<file path="src/rtl/core_readout_sequencer.sv">
// Reads one core column of pixel regions after a trigger: walks the token chain,
// strobes Read per hit, and frames header / data / trailer words into an output FIFO.
module core_readout_sequencer #(
    parameter int DATA_W     = 16,
    parameter int TRIG_W     = 5,
    parameter int TOK_SETTLE = 2,
    parameter int MAX_HITS   = 64,
    parameter int FIFO_DEPTH = 4
) (
    input  logic                Clk,
    input  logic                Reset,
    input  logic                ReqValid,
    input  logic [TRIG_W-1:0]   ReqTrigId,
    output logic                ReqReady,
    output logic [TRIG_W-1:0]   TrigIdReq,
    output logic                TokToRegions,
    input  logic                TokFromRegions,
    output logic                Read,
    input  logic [DATA_W-1:0]   DataFromRegions,
    output logic                OutValid,
    output logic [DATA_W+1:0]   OutData,
    input  logic                OutReady
);
    localparam int AW = $clog2(FIFO_DEPTH);
    localparam int CW = AW + 1;
    localparam int SW = $clog2(TOK_SETTLE + 1);
    localparam int OW = DATA_W + 2;
    localparam logic [CW-1:0] DEPTH_C = CW'(FIFO_DEPTH);
    localparam logic [7:0]    MAX_CNT = 8'(MAX_HITS);
    localparam logic [1:0]    T_HDR   = 2'b01;
    localparam logic [1:0]    T_DAT   = 2'b10;
    localparam logic [1:0]    T_TRL   = 2'b11;

    typedef enum logic [2:0] {
        S_IDLE, S_HDR, S_SETTLE, S_CHECK, S_CAPT, S_TRL
    } state_t;

    state_t            state, state_n;
    logic [TRIG_W-1:0] trig_q;
    logic              tok_q;
    logic              trunc_q;
    logic [7:0]        hit_cnt;
    logic [SW-1:0]     settle_cnt;

    logic              latch_req, tok_set, tok_clr, settle_load, hit_inc, trunc_set;
    logic              push, pop, full, empty;
    logic [OW-1:0]     push_word;

    logic [FIFO_DEPTH-1:0][OW-1:0] mem;
    logic [AW-1:0]     wr_ptr, rd_ptr;
    logic [CW-1:0]     count;
    logic [CW-1:0]     free;

    assign TrigIdReq    = trig_q;
    assign TokToRegions = tok_q;

    // ---------------- sequencer ----------------
    always_ff @(posedge Clk or negedge Reset) begin
        if (!Reset) begin
            state      <= S_IDLE;
            trig_q     <= '0;
            tok_q      <= 1'b0;
            trunc_q    <= 1'b0;
            hit_cnt    <= '0;
            settle_cnt <= '0;
        end else begin
            state <= state_n;
            if (latch_req) begin
                trig_q  <= ReqTrigId;
                hit_cnt <= '0;
                trunc_q <= 1'b0;
            end
            if (tok_set)      tok_q <= 1'b1;
            else if (tok_clr) tok_q <= 1'b0;
            if (settle_load)             settle_cnt <= SW'(TOK_SETTLE);
            else if (state == S_SETTLE)  settle_cnt <= settle_cnt - SW'(1);
            if (hit_inc && hit_cnt != MAX_CNT) hit_cnt <= hit_cnt + 8'd1;
            if (trunc_set) trunc_q <= 1'b1;
        end
    end

    always_comb begin
        state_n     = state;
        ReqReady    = 1'b0;
        Read        = 1'b0;
        push        = 1'b0;
        push_word   = '0;
        latch_req   = 1'b0;
        tok_set     = 1'b0;
        tok_clr     = 1'b0;
        settle_load = 1'b0;
        hit_inc     = 1'b0;
        trunc_set   = 1'b0;
        unique case (state)
            S_IDLE: begin
                ReqReady = 1'b1;
                if (ReqValid) begin
                    latch_req = 1'b1;
                    state_n   = S_HDR;
                end
            end
            S_HDR: begin
                if (!full) begin
                    push        = 1'b1;
                    push_word   = {T_HDR, {(DATA_W-TRIG_W){1'b0}}, trig_q};
                    tok_set     = 1'b1;
                    settle_load = 1'b1;
                    state_n     = S_SETTLE;
                end
            end
            S_SETTLE: begin
                if (settle_cnt <= SW'(1)) state_n = S_CHECK;
            end
            S_CHECK: begin
                // One FIFO slot is always held back so the trailer can never be blocked.
                if (TokFromRegions) begin
                    state_n = S_TRL;
                end else if (hit_cnt == MAX_CNT) begin
                    trunc_set = 1'b1;
                    state_n   = S_TRL;
                end else if (free >= CW'(2)) begin
                    Read    = 1'b1;
                    state_n = S_CAPT;
                end
            end
            S_CAPT: begin
                push        = 1'b1;
                push_word   = {T_DAT, DataFromRegions};
                hit_inc     = 1'b1;
                settle_load = 1'b1;
                state_n     = S_SETTLE;
            end
            S_TRL: begin
                if (!full) begin
                    push      = 1'b1;
                    push_word = {T_TRL, trunc_q, {(DATA_W-9){1'b0}}, hit_cnt};
                    tok_clr   = 1'b1;
                    state_n   = S_IDLE;
                end
            end
            default: state_n = S_IDLE;
        endcase
    end

    // ---------------- output FIFO ----------------
    assign full     = (count == DEPTH_C);
    assign empty    = (count == '0);
    assign free     = DEPTH_C - count;
    assign pop      = !empty && OutReady;
    assign OutValid = !empty;
    assign OutData  = empty ? '0 : mem[rd_ptr];

    always_ff @(posedge Clk or negedge Reset) begin
        if (!Reset) begin
            wr_ptr <= '0;
            rd_ptr <= '0;
            count  <= '0;
        end else begin
            if (push) wr_ptr <= wr_ptr + AW'(1);
            if (pop)  rd_ptr <= rd_ptr + AW'(1);
            unique case ({push, pop})
                2'b10:   count <= count + CW'(1);
                2'b01:   count <= count - CW'(1);
                default: count <= count;
            endcase
        end
    end

    // Storage is not reset; stale entries are masked by the pointers and OutValid.
    always_ff @(posedge Clk) begin
        if (push) mem[wr_ptr] <= push_word;
    end

    a_no_push_full: assert property (@(posedge Clk) disable iff (!Reset) !(push && full && !pop));

endmodule

</file>
<file path="config.mk">
export PLATFORM = asap7
export DESIGN_NAME = core_readout_sequencer
export DESIGN_NICKNAME = d
export VERILOG_FILES = /design/src/rtl/core_readout_sequencer.sv
export SDC_FILE = /design/constraint.sdc
export NUM_CORES = 1
export LEC_CHECK = 0
export BUFFER_PORTS_ARGS = -buffer_cell BUFx4_ASAP7_75t_R
export CORE_UTILIZATION = 60
export CORNER = WC
export DETAILED_ROUTE_END_ITERATION = 12
export GPL_TIMING_DRIVEN = 0
export PLACE_DENSITY = 0.82
export SYNTH_ARGS = -nofsm -noshare
export SYNTH_HDL_FRONTEND = slang
export SYNTH_SLANG_ARGS = --single-unit
</file>
<file path="constraint.sdc">
# times in ps, capacitances in fF
create_clock -name Clk -period 480 [get_ports Clk]
set_clock_uncertainty 15 [all_clocks]
set_input_delay 48 -clock Clk [delete_from_list [all_inputs] [get_ports Clk]]
set_output_delay 48 -clock Clk [all_outputs]
set_load 1 [all_outputs]
</file>
* Word level (Yosys, flattened, before mapping)
Index checks and enable logic that the tools add are counted.
** Storage, ports and cells
- Flip-flop bits (word level) :: 99
- Bits of input ports :: 26
- Output and inout port bits :: 27
** Operators by class
- Add/sub/neg operators :: 7
- $lt $le $gt $ge :: 5
- Equality and inequality tests :: 15
- Mux-type cells :: 42
- Reductions and logical operators :: 13
** Operator list (number)
- $bwmux 72 :: 1
- $mux 18 :: 4
- $pmux 18 s3 :: 1
- $bmux 18 s2 :: 1
- $demux 18 s2 :: 1
- $mux 3 :: 7
- $mux 1 :: 18
- $pmux 3 s6 :: 1
- $mux 17 :: 1
- $mux 8 :: 2
- $reduce_bool 2->1 :: 5
- $eq 3x3->1 const B :: 3
- $add 8x1->8 const B :: 1
- $eq 8x7->1 const B :: 1
- $ne 8x7->1 const B :: 1
- $eq 3x2->1 const B :: 2
- $logic_not 3->1 :: 2
- $lt 2x3->1 const B :: 2
- $ne 2x2->1 const B :: 3
- $pmux 3 s2 :: 1
- $reduce_and 5->1 :: 1
- $add 2x1->2 const B :: 2
- $mux 2 :: 2
- $ne 4x4->1 const B :: 1
- 15 further kinds :: 18

* Depth between registers and ports, before layout
Gate-level depths: netlist (run 1).
- Word-level depth :: 6
- Mapped depth :: 8
- Mapped depth without buffers :: 5

* Least setup slack after synthesis (run 1)
No wires, ideal clock.
- Path type :: register to register
- Start point :: register state[2]
- End point :: register state[1]
- Setup time :: 38.0 ps
- Arrival time :: 373.5 ps
- Required time :: 427.0 ps
- Slack :: 53.4 ps
- Cell stages (with the launch flop) :: 7
- Buffers on the path :: 1
- Clock period less this slack :: 426.6 ps
- Path through :: DFFASRHQNx1 -> BUFx4f -> INVx2 -> OR4x1 -> AOI211x1 -> OR5x1 -> OAI21x1
** Between the ends
- Cells in the longest elaborated chain, start to end :: 3
** RTL lines
- start: declaration :: RTL line 38 : state_t state, state_n;
- start signal: assignment :: RTL line 67 : state <= state_n;
- $eq 3x2->1 (tied with other cells) :: RTL line 94 : unique case (state)
- $ne 4x4->1 (no source line) (tied with other cells)
- $reduce_and 5->1 (no source line)
Parallel ways exist; a longest one is shown, timed or not.
A chain may end at the register's enable or synchronous reset.

* Final worst setup path (run 1)
- Start point :: register rd_ptr[0]
- End point :: output OutData[15]
** Between the ends
- Cells in the longest elaborated chain, start to end :: 3
** RTL lines
- start: declaration :: RTL line 50 : logic [AW-1:0] wr_ptr, rd_ptr;
- start signal: assignment :: RTL line 160 : if (pop) rd_ptr <= rd_ptr + AW'(1);
- $bmux 18 s2 :: RTL line 151 : assign OutData = empty ? '0 : mem[rd_ptr];
- $mux 18 (implied by the code) :: RTL line 151
- $mux 18 :: RTL line 151
- end: declaration :: RTL line 21 : output logic [DATA_W+1:0] OutData,
No other way between the ends. The select of a mux whose other input is x is not followed.

==> impl_metrics.csv, run 1 <==
group,metric,value,unit
worst_setup_path,worst-path-max-fanout,10,
worst_setup_path,arrival,421,ps
worst_setup_path,r2r_setup_slack,9,ps
clock_network,cts_buffers,9,
detailed_routing,drc,0,
sta,relSlewSlack,0.401,
synthesis,yosys.area.top_type,"DFFHQNx1",
power_and_ir_drop,vdd_ir_drop_max,8850,uV
clock_network,clockBufferDepth,2,
sta,period_share,1.01,
placement,post-dp-hpwl,1040,um
detailed_routing,wirelength,1540,um
detailed_routing,via_per_inst,7.04,
global_routing,grt_max_degree,28,
final_layout,final.fill_count,620,
clock_network,cts-htree-levels,3,
placement,gp_congestion,0.555,
worst_setup_path,r2r_end,"hit_cnt[3]",
power_and_ir_drop,powerDensity,14700,nW/um2
global_routing,grt_first_pass_wirelength,2450,um
clock_network,clkTransAtPathRegs,39,ps
final_layout,antenna_cells,0,
sta,fin_ws,-3.94,ps
floorplan,start_util,0.611,
worst_setup_path,start_kind,"flop",
global_routing,grt_pass1_vias,5116,
final_layout,drive_above_1_share,0.451,
worst_setup_path,endpoint_kind,"output pin",
detailed_routing,drtPass1Iterations,4,
final_layout,fin_util,0.728,
status,violations,"setup timing",
synthesis,yosys_warnings,1,
final_layout,num-nets-final,730,
global_routing,gr-total-overflow,0,
worst_setup_path,rr_worst_depth,7,
clock_network,clock-root-buffer,"BUFx4",
synthesis,synth_area_leaders,"DFFHQNx1 28%, DFFASRHQNx1 14%, NAND2x1 13%",
synthesis,yosysTopAreaCellShare,0.279,
floorplan,num_rows,41,
floorplan,die_h,13.2,um
clock_network,clk-insertion-delay-late,97,ps
synthesis,synth_seq_cells,99,
synthesis,synthesis.area,75.3,um2
sta,fmaxAchievable,2070,MHz
placement,numPortBuffers,52,
detailed_routing,vias,5568,
detailed_routing,drt_iter0_drc,117,
status,status,"complete, but fails checks",
worst_setup_path,reg2reg_from,"state[2]",
worst_setup_path,critPathKind,"reg2out",
synthesis,avgSynthCellArea,0.130,um2
final_layout,synthToLayoutAreaGrowth,19.1,%
hold_path,min_to,"state[0]",
sta,min_period,484,ps
sta,finalSetupViolCount,7,
floorplan,io_pins,53,
hold_path,hp-class,"in2reg",
detailed_routing,ant_nets,0,
synthesis,synthDistinctLibCells,32,
synthesis,synthCells,578,
clock_network,cts_tree,"done",
global_routing,grt_usage,0.109,
sta,worstMarginPinSlew,192,ps
sta,hold_viol_final,0,
hold_path,hold_depth,4,
floorplan,core-area,123,um2
floorplan,dieWidth,13.2,um
clock_network,clkSinkCount,99,
synthesis,seq_area_frac_synth,0.415,
worst_setup_path,required,417,ps
sta,grt_setup_unrepaired,"true",
power_and_ir_drop,p_leak,1.03,uW
hold_path,hp-start,"ReqValid",
sta,slew_viol_final,0,
flow_run,maxCapViolCount,0,
floorplan,dieArea,174,um2
detailed_routing,wl_per_cell,1.95,um
power_and_ir_drop,p_total,1310,uW
## cell usage after synthesis
cell,n
AND2x2,21
AND3x1,6
AND4x1,4
AND4x2,1
AND5x1,1
AND5x2,1
AO21x1,31
AO32x1,5
AOI211x1,1
AOI21x1,3
BUFx2,21
BUFx3,8
BUFx4f,1
BUFx6f,11
DFFASRHQNx1,27
DFFHQNx1,72
INVx1,62
INVx2,1
NAND2x1,109
NAND2x2,3
NOR2x1,13
NOR3x1,2
OA211x2,44
OA21x2,87
OAI21x1,6
OAI22x1,2
OR2x2,6
OR3x1,9
OR4x1,10
OR5x1,1
TIEHIx1,1
XNOR2x2,8
## timing repair
item | CTS | global route
setup buffers | 17 | 14
gates resized for setup | 31 | 8
setup endpoints to repair | 20 | 19
endpoints found under the hold margin | 33 | 0
pin swaps | 2 | 4
hold buffers | 8 | 0
## through the flow
stage          hold slack (ps)  cell area (um2)  TNS, ps  setup WS (ps)  cells
2_1_floorplan             4.75             76.4        0           53.4    604
3_3_place_gp              59.9             84.1        0           11.5    738
3_5_place_dp              59.9             84.1        0           10.7    738
4_1_cts                   5.16             88.4    -16.5          -2.29    777
5_1_grt                   2.64             89.6     -236          -14.5    791
6_report                  7.20             89.6    -7.01          -3.94    791
## cell type report
type / count / area (um2) / share of cell area
Clock buffer: 14 / 1.52 / 0.0169
Multi-Input combinational cell: 374 / 37.4 / 0.417
Tap cell: 82 / 2.39 / 0.0267
Sequential cell: 99 / 31.2 / 0.348
Buffer: 39 / 4.75 / 0.0530
Inverter: 63 / 2.84 / 0.0317
Clock inverter: 2 / 0.117 / 0.00130
Timing Repair Buffer: 91 / 8.22 / 0.0917
Tie cell: 27 / 1.18 / 0.0132
## kinds of logic (layout without fill, tap and decap cells)
logic type             after synthesis  count (layout)  synth area share
AND/OR/NAND/NOR                    187             187             0.228
XOR/XNOR                             8               8            0.0170
other                                1              27          0.000581
buffers and inverters              104             209            0.0893
flip-flops                          99              99             0.415
AO/OA/AOI/OAI                      179             179             0.250
## routing by layer
| layer | vias up | wire (um) | global-route usage | share of wire |
|---|---|---|---|---|
| M7 | - | 0 | 0 | 0 |
| M6 | 0 | 2 | 0 | 0.0013 |
| M5 | 2 | 38 | 0.0312 | 0.025 |
| M4 | 47 | 168 | 0.0278 | 0.11 |
| M3 | 373 | 778 | 0.230 | 0.51 |
| M2 | 2997 | 552 | 0.240 | 0.36 |
| M1 | 2149 | - | - | - |
## where the power goes
part	switching, uW	internal [uW]	leakage (uW)	total (uW)
Clock	60.4	44.5	0.0266	105
Sequential	67.6	362	0.281	430
Combinational	325	453	0.725	778
## flip-flops by register name, summed over array words and instances (netlist names)
name / count
TrigIdReq: 5
TokToRegions: 1
trunc_q: 1
mem: 72
wr_ptr: 2
count: 3
settle_cnt: 2
state: 3
hit_cnt: 8
rd_ptr: 2
## how the worst max path moves through the flow
| stage | from | end | slack (ps) |
|---|---|---|---|
| 6_report | rd_ptr[0] | OutData[15] | -4 |
| 5_1_grt | rd_ptr[1] | OutData[15] | -14 |
| 4_1_cts | rd_ptr[0] | OutData[17] | -2 |
| 3_5_place_dp | count[1] | OutData[15] | 11 |
| 3_3_place_gp | count[1] | OutData[15] | 11 |
| 2_1_floorplan | state[2] | state[1] | 53 |
## cells in the final DEF, fill, tap and decap left out, drive strengths merged, types with 3 or more instances in the layout
cell / n
OA21: 87
AND2: 21
OA211: 44
OR3: 9
TIEHI: 27
OR4: 10
DFFHQN: 72
AO21: 31
INV: 65
BUF: 144
XNOR2: 8
OR2: 6
NAND2: 112
AND3: 6
DFFASRHQN: 27
AOI21: 3
NOR2: 13
AND4: 5
OAI21: 6
AO32: 5
## worst max-delay path, stage by stage (launching register included)
cell,delay (ps)
DFFASRHQNx1,106
BUFx3,42
BUFx4f,37
OA211x2,60
OA21x2,40
BUFx4,40
No activity file was read; power rests on OpenSTA's default activity.
==> run 2, diff against run 1 <==
REMOVE_ABC_BUFFERS = 1   (was not set)
==> impl_metrics.csv, run 2 (synthesis results as in run 1) <==
group,metric,value,unit
status,status,"complete, but fails checks",
status,violations,"setup timing",
floorplan,die_h,13.2,um
sta,hold_viol_final,0,
worst_setup_path,reg2reg_from,"state[0]",
clock_network,clock-root-buffer,"BUFx4",
worst_setup_path,r2r_end,"state[1]",
worst_setup_path,rr_worst_depth,7,
hold_path,hp-class,"in2reg",
detailed_routing,wirelength,1520,um
final_layout,final.fill_count,577,
hold_path,min_to,"state[0]",
placement,postPlaceCellArea,82.9,um2
sta,slew_viol_final,0,
clock_network,cts_buffers,9,
clock_network,cts_tree,"done",
placement,gp_congestion,0.515,
sta,grt_setup_unrepaired,"true",
power_and_ir_drop,vdd_ir_drop_max,10500,uV
worst_setup_path,r2r_setup_slack,9,ps
flow_run,maxCapViolCount,0,
worst_setup_path,arrival,487,ps
detailed_routing,via_per_inst,7.07,
power_and_ir_drop,p_leak,1.07,uW
power_and_ir_drop,p_total,1380,uW
detailed_routing,drt_iter0_drc,75,
detailed_routing,drtPass1Iterations,4,
global_routing,grt_max_degree,28,
global_routing,grt_pass1_vias,5230,
clock_network,cts-htree-levels,3,
final_layout,regMostFlops,"mem",
clock_network,clockBufferDepth,2,
power_and_ir_drop,powerDensity,15000,nW/um2
global_routing,grt_usage,0.106,
sta,fmaxAchievable,1820,MHz
final_layout,drive_above_1_share,0.460,
clock_network,clkTransAtPathRegs,42,ps
final_layout,num-nets-final,730,
worst_setup_path,slowest_delay,108,ps
final_layout,antenna_cells,0,
placement,post-dp-hpwl,948,um
floorplan,dieArea,174,um2
floorplan,dieWidth,13.2,um
sta,relSlewSlack,0.421,
final_layout,mostFrequentLayoutCells,"108 x NAND2x1, 87 x OA21x2, 72 x DFFHQNx1, 60 x INVx1, 58 x BUFx4",
detailed_routing,ant_nets,0,
final_layout,fin_area,91.6,um2
worst_setup_path,cp_common_cell,"BUFx12f",
floorplan,start_util,0.611,
detailed_routing,wl_per_cell,1.92,um
sta,worstMarginPinSlew,185,ps
worst_setup_path,endpoint_kind,"output pin",
global_routing,grt_first_pass_wirelength,2440,um
placement,numPortBuffers,52,
worst_setup_path,required,417,ps
worst_setup_path,start_kind,"flop",
hold_path,hp-start,"ReqValid",
clock_network,clk-insertion-delay-late,96,ps
sta,period_share,1.15,
placement,dp_slack,-103,ps
worst_setup_path,path_cells,"BUFx6f -> BUFx12f -> BUFx12f -> BUFx12f -> BUFx12f -> BUFx12f -> OA211x2 -> OA21x2 -> BUFx6f",
detailed_routing,drc,0,
global_routing,gr-total-overflow,0,
final_layout,synthToLayoutAreaGrowth,21.7,%
detailed_routing,vias,5594,
floorplan,io_pins,53,
sta,fin_ws,-70.3,ps
final_layout,largest_register_ffs,72,
hold_path,hold_depth,4,
sta,finalSetupViolCount,18,
sta,min_period,550,ps
sta,setup_tns,-924,ps
final_layout,final_common_cell,"NAND2x1",
worst_setup_path,cpLargestDelayFamily,"buffers and inverters",
worst_setup_path,worst-path-max-fanout,8,
clock_network,clkSinkCount,99,
worst_setup_path,critPathSlowestCell,"DFFASRHQNx1",
floorplan,num_rows,41,
floorplan,core-area,123,um2
worst_setup_path,critPathKind,"reg2out",
worst_setup_path,cp_num_buf_inv,7,
run 2: cell types whose count changed in the layout (fill, tap and decap cells not counted), sizes merged:
cell and delta:
INV -1, BUF +1
run 2: layer usage:
metal	routed length, um	vias up	share of wire	track usage
M7	0	-	0	0
M6	0	0	0	0
M5	40	0	0.026	0.0302
M4	140	37	0.092	0.0224
M3	800	338	0.53	0.232
M2	537	3070	0.35	0.231
M1	-	2149	-	-
run 2: timing repair:
item,in CTS,in global routing
cloned,4,0
endpoints found under the setup margin,103,46
setup buffers,37,10
hold buffers,8,0
resized for setup,31,14
pin swaps,7,6
endpoints found under the hold margin,33,0
run 2: layout make-up:
| class | instances | area, um2 | area share |
|---|---|---|---|
| Sequential cell | 99 | 31.2 | 0.341 |
| Timing Repair Buffer | 130 | 14.1 | 0.153 |
| Tap cell | 82 | 2.39 | 0.0261 |
| Tie cell | 27 | 1.18 | 0.0129 |
| Clock buffer | 15 | 2.19 | 0.0239 |
| Clock inverter | 1 | 0.0875 | 0.000955 |
| Inverter | 63 | 2.87 | 0.0314 |
| Multi-Input combinational cell | 374 | 37.6 | 0.410 |
run 2: per-stage QoR:
step | hold WS (ps) | instances | utilization
6_report | 5.72 | 791 | 0.744
5_1_grt | 0.790 | 791 | 0.744
4_1_cts | 4.04 | 781 | 0.735
3_5_place_dp | 59.9 | 716 | 0.673
3_3_place_gp | 59.8 | 697 | 0.651
2_1_floorplan | 4.75 | 563 | -
run 2: worst max path at each step:
stage	cells after the start	from	endpoint
2_1_floorplan	2	rd_ptr[1]	OutData[10]
3_3_place_gp	3	rd_ptr[1]	OutData[6]
3_5_place_dp	4	rd_ptr[0]	OutData[3]
4_1_cts	8	rd_ptr[1]	OutData[6]
5_1_grt	10	rd_ptr[1]	OutData[17]
6_report	9	rd_ptr[1]	OutData[17]
run 2: power breakdown:
| part | leakage, uW | switching, uW | internal [uW] |
|---|---|---|---|
| clock | 0.0422 | 62.1 | 69.7 |
| combinational | 0.750 | 331 | 481 |
| sequential | 0.281 | 71.1 | 362 |
| total | 1.07 | 464 | 913 |
run 2: tightest hold or removal path: cells and delay by family:
| family | cells | cell delay, ps |
|---|---|---|
| AO/OA/AOI/OAI | 2 | 48 |
| buffers and inverters | 1 | 35 |
| AND/OR/NAND/NOR | 1 | 14 |
